==> src/rtl/mem_bus_responder.sv <==
// Data-memory responder: one valid/ready request, WAIT_CYCLES wait states, then access and response.
// Optional MEM_BUS_RESP_MISALIGN_TRAP_EN turns misaligned half/word accesses into errors.
module mem_bus_responder #(
    parameter int DEPTH       = 64,
    parameter int WAIT_CYCLES = 2,
    parameter int ADDR_W      = 32
) (
    input  logic              clk_in,
    input  logic              rst_in,
    input  logic              req_valid,
    output logic              req_ready,
    input  logic              req_we,
    input  logic [1:0]        req_size,
    input  logic              req_unsigned,
    input  logic [ADDR_W-1:0] req_addr,
    input  logic [31:0]       req_wdata,
    output logic              resp_valid,
    input  logic              resp_ready,
    output logic [31:0]       resp_rdata,
    output logic              resp_err
);

    localparam int IDX_W = (DEPTH > 1) ? $clog2(DEPTH) : 1;
    localparam int CNT_W = (WAIT_CYCLES > 1) ? $clog2(WAIT_CYCLES) : 1;
    localparam logic [CNT_W-1:0] CNT_LAST = CNT_W'((WAIT_CYCLES > 0) ? WAIT_CYCLES - 1 : 0);

    localparam logic [1:0] SZ_BYTE = 2'b00;
    localparam logic [1:0] SZ_HALF = 2'b01;
    localparam logic [1:0] SZ_WORD = 2'b10;
    localparam logic [1:0] SZ_RSVD = 2'b11;

    typedef enum logic [1:0] {
        S_IDLE,
        S_WAIT,
        S_RESP
    } state_t;

    state_t             state;
    logic [CNT_W-1:0]   wait_cnt;

    logic               cap_we;
    logic [1:0]         cap_size;
    logic               cap_unsigned;
    logic [ADDR_W-1:0]  cap_addr;
    logic [31:0]        cap_wdata;

    logic               a_we;
    logic [1:0]         a_size;
    logic               a_unsigned;
    logic [ADDR_W-1:0]  a_addr;
    logic [31:0]        a_wdata;

    logic               access;
    logic               acc_err;
    logic               mem_we;
    logic [1:0]         lane_off;
    logic [IDX_W-1:0]   idx;
    logic [3:0]         byte_en;
    logic [31:0]        lane_wdata;
    logic [31:0]        shifted;
    logic [31:0]        load_ext;

    logic [31:0]        mem [DEPTH];

    assign req_ready = (state == S_IDLE) && !rst_in;

    // With zero wait states the access happens on the accept edge, so it must use the live request.
    always_comb begin
        a_we       = cap_we;
        a_size     = cap_size;
        a_unsigned = cap_unsigned;
        a_addr     = cap_addr;
        a_wdata    = cap_wdata;
        if (state == S_IDLE) begin
            a_we       = req_we;
            a_size     = req_size;
            a_unsigned = req_unsigned;
            a_addr     = req_addr;
            a_wdata    = req_wdata;
        end

        access = !rst_in &&
                 (((state == S_IDLE) && req_valid && (WAIT_CYCLES == 0)) ||
                  ((state == S_WAIT) && (wait_cnt == CNT_LAST)));

`ifdef MEM_BUS_RESP_MISALIGN_TRAP_EN
        acc_err = (a_size == SZ_RSVD) ||
                  ((a_size == SZ_HALF) && a_addr[0]) ||
                  ((a_size == SZ_WORD) && (a_addr[1:0] != 2'b00));
`else
        acc_err = (a_size == SZ_RSVD);
`endif

        // Misaligned halves/words are force-aligned; with the trap enabled they never reach the array.
        case (a_size)
            SZ_HALF: lane_off = {a_addr[1], 1'b0};
            SZ_WORD: lane_off = 2'b00;
            default: lane_off = a_addr[1:0];
        endcase

        idx = IDX_W'((a_addr >> 2) % ADDR_W'(DEPTH));

        case (a_size)
            SZ_BYTE: begin
                byte_en    = 4'b0001 << lane_off;
                lane_wdata = {4{a_wdata[7:0]}};
            end
            SZ_HALF: begin
                byte_en    = 4'b0011 << lane_off;
                lane_wdata = {2{a_wdata[15:0]}};
            end
            SZ_WORD: begin
                byte_en    = 4'b1111;
                lane_wdata = a_wdata;
            end
            default: begin
                byte_en    = 4'b0000;
                lane_wdata = a_wdata;
            end
        endcase

        shifted = mem[idx] >> {lane_off, 3'b000};

        case (a_size)
            SZ_BYTE: load_ext = a_unsigned ? {24'h0, shifted[7:0]}
                                           : {{24{shifted[7]}}, shifted[7:0]};
            SZ_HALF: load_ext = a_unsigned ? {16'h0, shifted[15:0]}
                                           : {{16{shifted[15]}}, shifted[15:0]};
            default: load_ext = shifted;
        endcase

        mem_we = access && a_we && !acc_err;
    end

    // NOTE: the word array has no reset; contents survive rst_in and it maps onto plain RAM.
    always_ff @(posedge clk_in) begin
        if (mem_we) begin
            for (int i = 0; i < 4; i++) begin
                if (byte_en[i]) begin
                    mem[idx][8*i +: 8] <= lane_wdata[8*i +: 8];
                end
            end
        end
    end

    always_ff @(posedge clk_in) begin
        if (rst_in) begin
            state      <= S_IDLE;
            wait_cnt   <= '0;
            resp_valid <= 1'b0;
            resp_rdata <= 32'h0;
            resp_err   <= 1'b0;
        end else begin
            case (state)
                S_IDLE: begin
                    if (req_valid) begin
                        cap_we       <= req_we;
                        cap_size     <= req_size;
                        cap_unsigned <= req_unsigned;
                        cap_addr     <= req_addr;
                        cap_wdata    <= req_wdata;
                        wait_cnt     <= '0;
                        state        <= (WAIT_CYCLES == 0) ? S_RESP : S_WAIT;
                    end
                end
                S_WAIT: begin
                    if (wait_cnt == CNT_LAST) begin
                        wait_cnt <= '0;
                        state    <= S_RESP;
                    end else begin
                        wait_cnt <= wait_cnt + 1'b1;
                    end
                end
                S_RESP: begin
                    if (resp_ready) begin
                        state      <= S_IDLE;
                        resp_valid <= 1'b0;
                        resp_rdata <= 32'h0;
                        resp_err   <= 1'b0;
                    end
                end
                default: state <= S_IDLE;
            endcase

            // Response fields are loaded once on entry to RESP and then held until the handshake.
            if (access) begin
                resp_valid <= 1'b1;
                resp_err   <= acc_err;
                resp_rdata <= (a_we || acc_err) ? 32'h0 : load_ext;
            end
        end
    end

endmodule

==> config.mk <==
export PLATFORM = ihp-sg13g2
export DESIGN_NAME = mem_bus_responder
export DESIGN_NICKNAME = d
export VERILOG_FILES = /design/src/rtl/mem_bus_responder.sv
export SDC_FILE = /design/constraint.sdc
export NUM_CORES = 2
export LEC_CHECK = 0
export ABC_AREA = 1
export BUFFER_PORTS_ARGS = -buffer_cell sg13g2_buf_2
export CAP_MARGIN = 20
export CORE_ASPECT_RATIO = 0.8
export CORE_MARGIN = 17
export CORE_UTILIZATION = 48
export DETAILED_ROUTE_END_ITERATION = 10
export GPL_TIMING_DRIVEN = 1
export MAX_ROUTING_LAYER = Metal4
export PLACE_DENSITY_LB_ADDON = 0.12
export SYNTH_ARGS = -nofsm -noshare
export SYNTH_HDL_FRONTEND = slang
export SYNTH_SLANG_ARGS = --single-unit
==> constraint.sdc <==
create_clock -name clk_in -period 2.5 [get_ports clk_in]
set_clock_uncertainty 0.2 [all_clocks]
set_input_delay 0.125 -clock clk_in [delete_from_list [all_inputs] [get_ports clk_in]]
set_output_delay 0.125 -clock clk_in [all_outputs]
set_load 0.01 [all_outputs]
# ---- Word-level counts from Yosys, hierarchy flattened
# Memory sizes are Yosys's and may differ from the RTL's.
# Index checks and enable logic that the tools add are counted.
dict set report totals {
  regBits 81
  latch_bits 0
  ramBits 2048
  romBits 0
  input_bits 72
  word_cells 79
  n_memories 1
}
# memory depth width rd rd_clocked_by_memory_dff write_ports line
set memory_table {}
lappend memory_table {mem 64 32 1 0 1 63} ;# logic [31:0] mem [DEPTH];
dict set report op_classes {
  addsub 1
  mul 0
  n_div 0
  n_lt_le_gt_ge 0
  eq_ne 8
  shift 3
  n_mux 38
  n_bitwise 1
  reduce_logical 17
}
# operator n
set ops {}
lappend ops {{$mux 32} 7}
lappend ops {{$pmux 32 s2} 2}
lappend ops {{$shr 32x5->32} 1}
lappend ops {{$mux 1} 20}
lappend ops {{$pmux 4 s3} 1}
lappend ops {{$mux 2} 4}
lappend ops {{$mux 8} 1}
lappend ops {{$eq 2x2->1 const B} 3}
lappend ops {{$ne 2x2->1 const B} 3}
lappend ops {{$pmux 2 s3} 1}
lappend ops {{$reduce_and 3->1} 2}
lappend ops {{$reduce_bool 2->1} 3}
lappend ops {{$logic_and 1x1->1} 5}
lappend ops {{$eq 2x1->1 const B} 2}
lappend ops {{$logic_not 2->1} 2}
lappend ops {{$pmux 2 s2} 1}
lappend ops {{$reduce_and 2->1} 2}
lappend ops {{$shl 1x2->4 const A} 1}
lappend ops {{$shl 2x2->4 const A} 1}
lappend ops {{$logic_not 1->1} 2}
lappend ops {{$pmux 1 s2} 1}
lappend ops {{$add 1x1->1 const B} 1}
lappend ops {{$logic_or 1x1->1} 1}
lappend ops {{$not 1->1} 1}

# ---- Depth between registers and ports, before layout
dict set report logic_depth {
  ltp_word 9
  mapped_depth 26
}

# ---- Worst setup path after synthesis
# No wires, ideal clock.
dict set report synth_timing {
  kind {register -> register}
  startpoint {register state[1]}
  endpoint {register resp_rdata[22]}
  setup_ns 0.127
  arrival_time_ns 1.849
  required_ns 2.173
  setup_slack_ns 0.324
  path_stages_with_launch 26
  period_less_slack_ns 2.176
  cell_sequence {dfrbpq_1 buf_16 nor2_2 buf_8 buf_16 o21ai_1 buf_8 nor2_2 buf_8 nand2_2 buf_16 o21ai_1 nor2_2 nand2_1 nand2_1 nand2_2 nor2_2 nand2_2 nand2_1 nand2_2 nand3_1 buf_8 buf_8 nand3_1 nand2_2 a21oi_2}
}
dict set report synth_between {
  elab_chain_cells 9
  word_cells_on_any_way 25
  classes_between {eq/ne (5); shift (1); mux (10); reduce/logical (8); memory (1)}
}
# element line
set synth_lines {}
lappend synth_lines {{start, declared} 38} ;# state_t state;
lappend synth_lines {{start signal, assigned} 163} ;# state <= (WAIT_CYCLES == 0) ? S_RESP : S_WAIT;
lappend synth_lines {{parallel branches: the longest is 9 deep, another holds $mem_v2 64x32} --}
lappend synth_lines {{end signal, assigned} 189} ;# resp_rdata <= (a_we || acc_err) ? 32'h0 : load_ext;
lappend synth_lines {{end, declared} 19} ;# output logic [31:0] resp_rdata,
# Parallel ways; which one is timed is not known.
# A chain may end at the register's enable or synchronous reset.

# ---- Worst setup path after layout
dict set report layout_timing {
  startpoint {register state[1]}
  endpoint {register resp_rdata[0]}
}
# Same word-level chain as after synthesis.

==> results.md <==
* Worst VDD drop at 31.0 mV
* Die Span X at 726 um
* Flops & latches, synth at 2,129
* Main combinational cell family by area after synthesis: simple AND/OR/NAND/NOR gates
* Most frequent cells in the layout: 2,960 x nand2_1, 2,258 x o21ai_1, 2,129 x tiehi
* Clk buf depth at 4
* Share of layout cells above drive strength 1 at 19.6%
* Die area at 427,000 um^2
* Worst-Skew Late Latency at 460 ps
* Simple-Gate Fraction of Synth Area at 17.2%
* Post-synthesis mux area share at 0.0888%
* Area delta synth->final at 34.6%
* I/O pins at 107
* Core Rows at 145
* Tcrit/Tclk final at 117%
* Total Routed Length at 519,000 um
* Final Max Slew Viols at 0
* Root buffer cell: buf_16
* Initial antenna violation count at 2
* # setup viols final at 293
* GRT overflow at 0
* HPWL Detailed at 405,000 um
* H-tree Lvls at 6
* Fmax at 342 MHz
* NumNets Final at 15.1k
* Largest net degree at the start of global routing at 17
* Worst slack, placed at -602 ps
* Worst setup SP type: flop
* Initial Utilization at 48.5%
* IO Port Bufs at 82
* Area share of xor/xnor cells in the synthesized design at 0%
* Mapped Cells at 10.7k
* Unique masters post-synth at 32
* CP Data Required Time at 2630 ps
* RSZ-0062 raised after global routing: yes
* Core area at 379,000 um^2
* Crit path capture type: flop
* Tmin final at 2920 ps
* Final std cells w/o fill at 15.1k
* Pwr Density at 373 nW/um^2
* Max-fanout violation count at 1
* Overall routing resource usage at 20.6%
* Well Taps at 0
* Synthesized area at 184,000 um^2
* Vias per cell at 5.97
* Clock sinks at 2,129
* Routed Antenna Nets at 0
* Die H at 588 um
* TritonCTS buffer count at 348
* Syn. warnings at 1
* DP Cell Count at 14.4k
* CTS tree: done
* Pleak at 10.3 uW
* CP arrival at 3050 ps
* Crit path max fanout at 8
* Sequential area share after synthesis at 56.7%
* GPL Wtd Cong at 0.662
* Clk slew on worst S/H paths at 30 ps
* Hold Vio Cnt, Final at 0
* Crit Path Class: flop to flop
* Failing checks: max-fanout violations, negative setup slack
* Number of remaining DRC errors at 0
* Final worst slack at -423 ps
* Avg Inst Size Synth at 17.2 um^2
* Post-DR wirelength/cell at 34.5 um
* Pre-antenna DRT Iters at 5
* Status: finished with violations
* Commonest non-fill, non-tap cell in the layout: nand2_1
* First-pass GRT wire length at 735,000 um
* Antenna cell count at 0
* Headroom to the max-slew limit at 86.4%
* Vias at 89.9k
* Number of global-route vias before repair at 90.0k
* HP Class: flop to flop
* Compound-gate portion of the synthesized area at 16.6%
* Pin slew with the least headroom to its limit at 341 ps
* # Max-Cap Violations at 0
* DR iter-0 viols at 6,212
## power breakdown
group	internal (uW)	switching [uW]
sequential	46600	129
combinational	5360	6980
clock	22200	11200
total	74200	18300
## through the flow
step,TNS [ps],total power (uW),hold WS [ps],utilization [%],cell area [um^2]
5_1_grt,-77040,94300,6.17,65.3,248000
6_report,-26430,92500,83.7,65.3,248000
3_3_place_gp,-460050,58000,73.6,58.5,222000
4_1_cts,-37420,91500,3.15,64.1,243000
2_1_floorplan,0,51500,8.33,-,199000
3_5_place_dp,-529100,58100,77.6,58.5,222000
## worst max-delay path, cell delays in order, from the launching register on
cell      delay (ps)
dfrbpq_2         190
nor2_2           110
buf_2            120
nand2_1           80
o21ai_1           80
buf_2            160
buf_2            100
nor3_2            60
buf_8            120
buf_16           100
buf_2            110
buf_1             90
a22oi_1          100
nand4_1          150
buf_4            120
and2_1            80
nor3_2           160
nand3_1          280
buf_4            160
o21ai_1           50
nand2_1           60
nand3_1           50
a21oi_1           60
## logic make-up (layout without fill, tap and decap cells)
group	count (synthesis)	in the layout
mux	9	9
simple gates	4060	4060
flops	2129	2129
compound gates	3200	3200
buf+inv	1272	3529
other cells	1	2129
## state kept, by name, summed over array words and instances (netlist names)
register,flops
resp_valid,1
mem,2048
state,2
cap_we,1
resp_rdata,32
cap_size,2
wait_cnt,1
cap_addr,8
cap_wdata,32
resp_err,1
cap_unsigned,1
## worst paths after layout
kind / cells after the start / slack (ps) / from / end
worst max-delay path: 22 / -420 / state[1] / resp_rdata[0]
worst min-delay path: 2 / 80 / mem[50][19] / mem[50][19]
worst max register to register: 22 / -420 / state[1] / resp_rdata[0]
worst min register to register: 2 / 80 / mem[50][19] / mem[50][19]
## synth_stat cells (all sizes together)
master	instances	area share, %
nor2	248	1.2
nand3	182	0.90
nor2b	178	0.88
a221oi	40	0.32
nor4	2	0.018
nand3b	3	0.021
and3	2	0.014
nand2b	3	0.015
a21o	5	0.035
a22oi	630	3.7
a21oi	267	1.4
dfrbpq	2129	57
mux2	9	0.089
and2	64	0.32
nor3	30	0.20
o21ai	2258	11
nand2	3216	13
inv	155	0.47
buf	1117	9.0
nand4	132	0.78
tiehi	1	0.0039
## routing by layer
layer	wire length, um	GRT usage [%]	vias to the layer above
Metal1	-	-	44338
Metal2	242000	33.3	42608
Metal5	0	-	-
Metal3	247000	26.4	2973
Metal4	29700	0.841	0
## timing repair
item	in CTS	in global routing
hold buffers	92	0
setup endpoints to repair	2080	2080
pin swaps	118	243
endpoints found under the hold margin	207	0
gates resized for setup	213	498
setup buffers	81	140
## final cells by class
class | instances | area (um^2)
timing repair buffer | 2991 | 46400
clock buffer | 382 | 17300
fill | 18069 | 131000
inverter | 155 | 904
multi-input combinational | 7269 | 63300
clock inverter | 1 | 5.44
tie | 2129 | 15500
sequential | 2129 | 104000
Note: power is estimated with default switching activity, not from simulation.
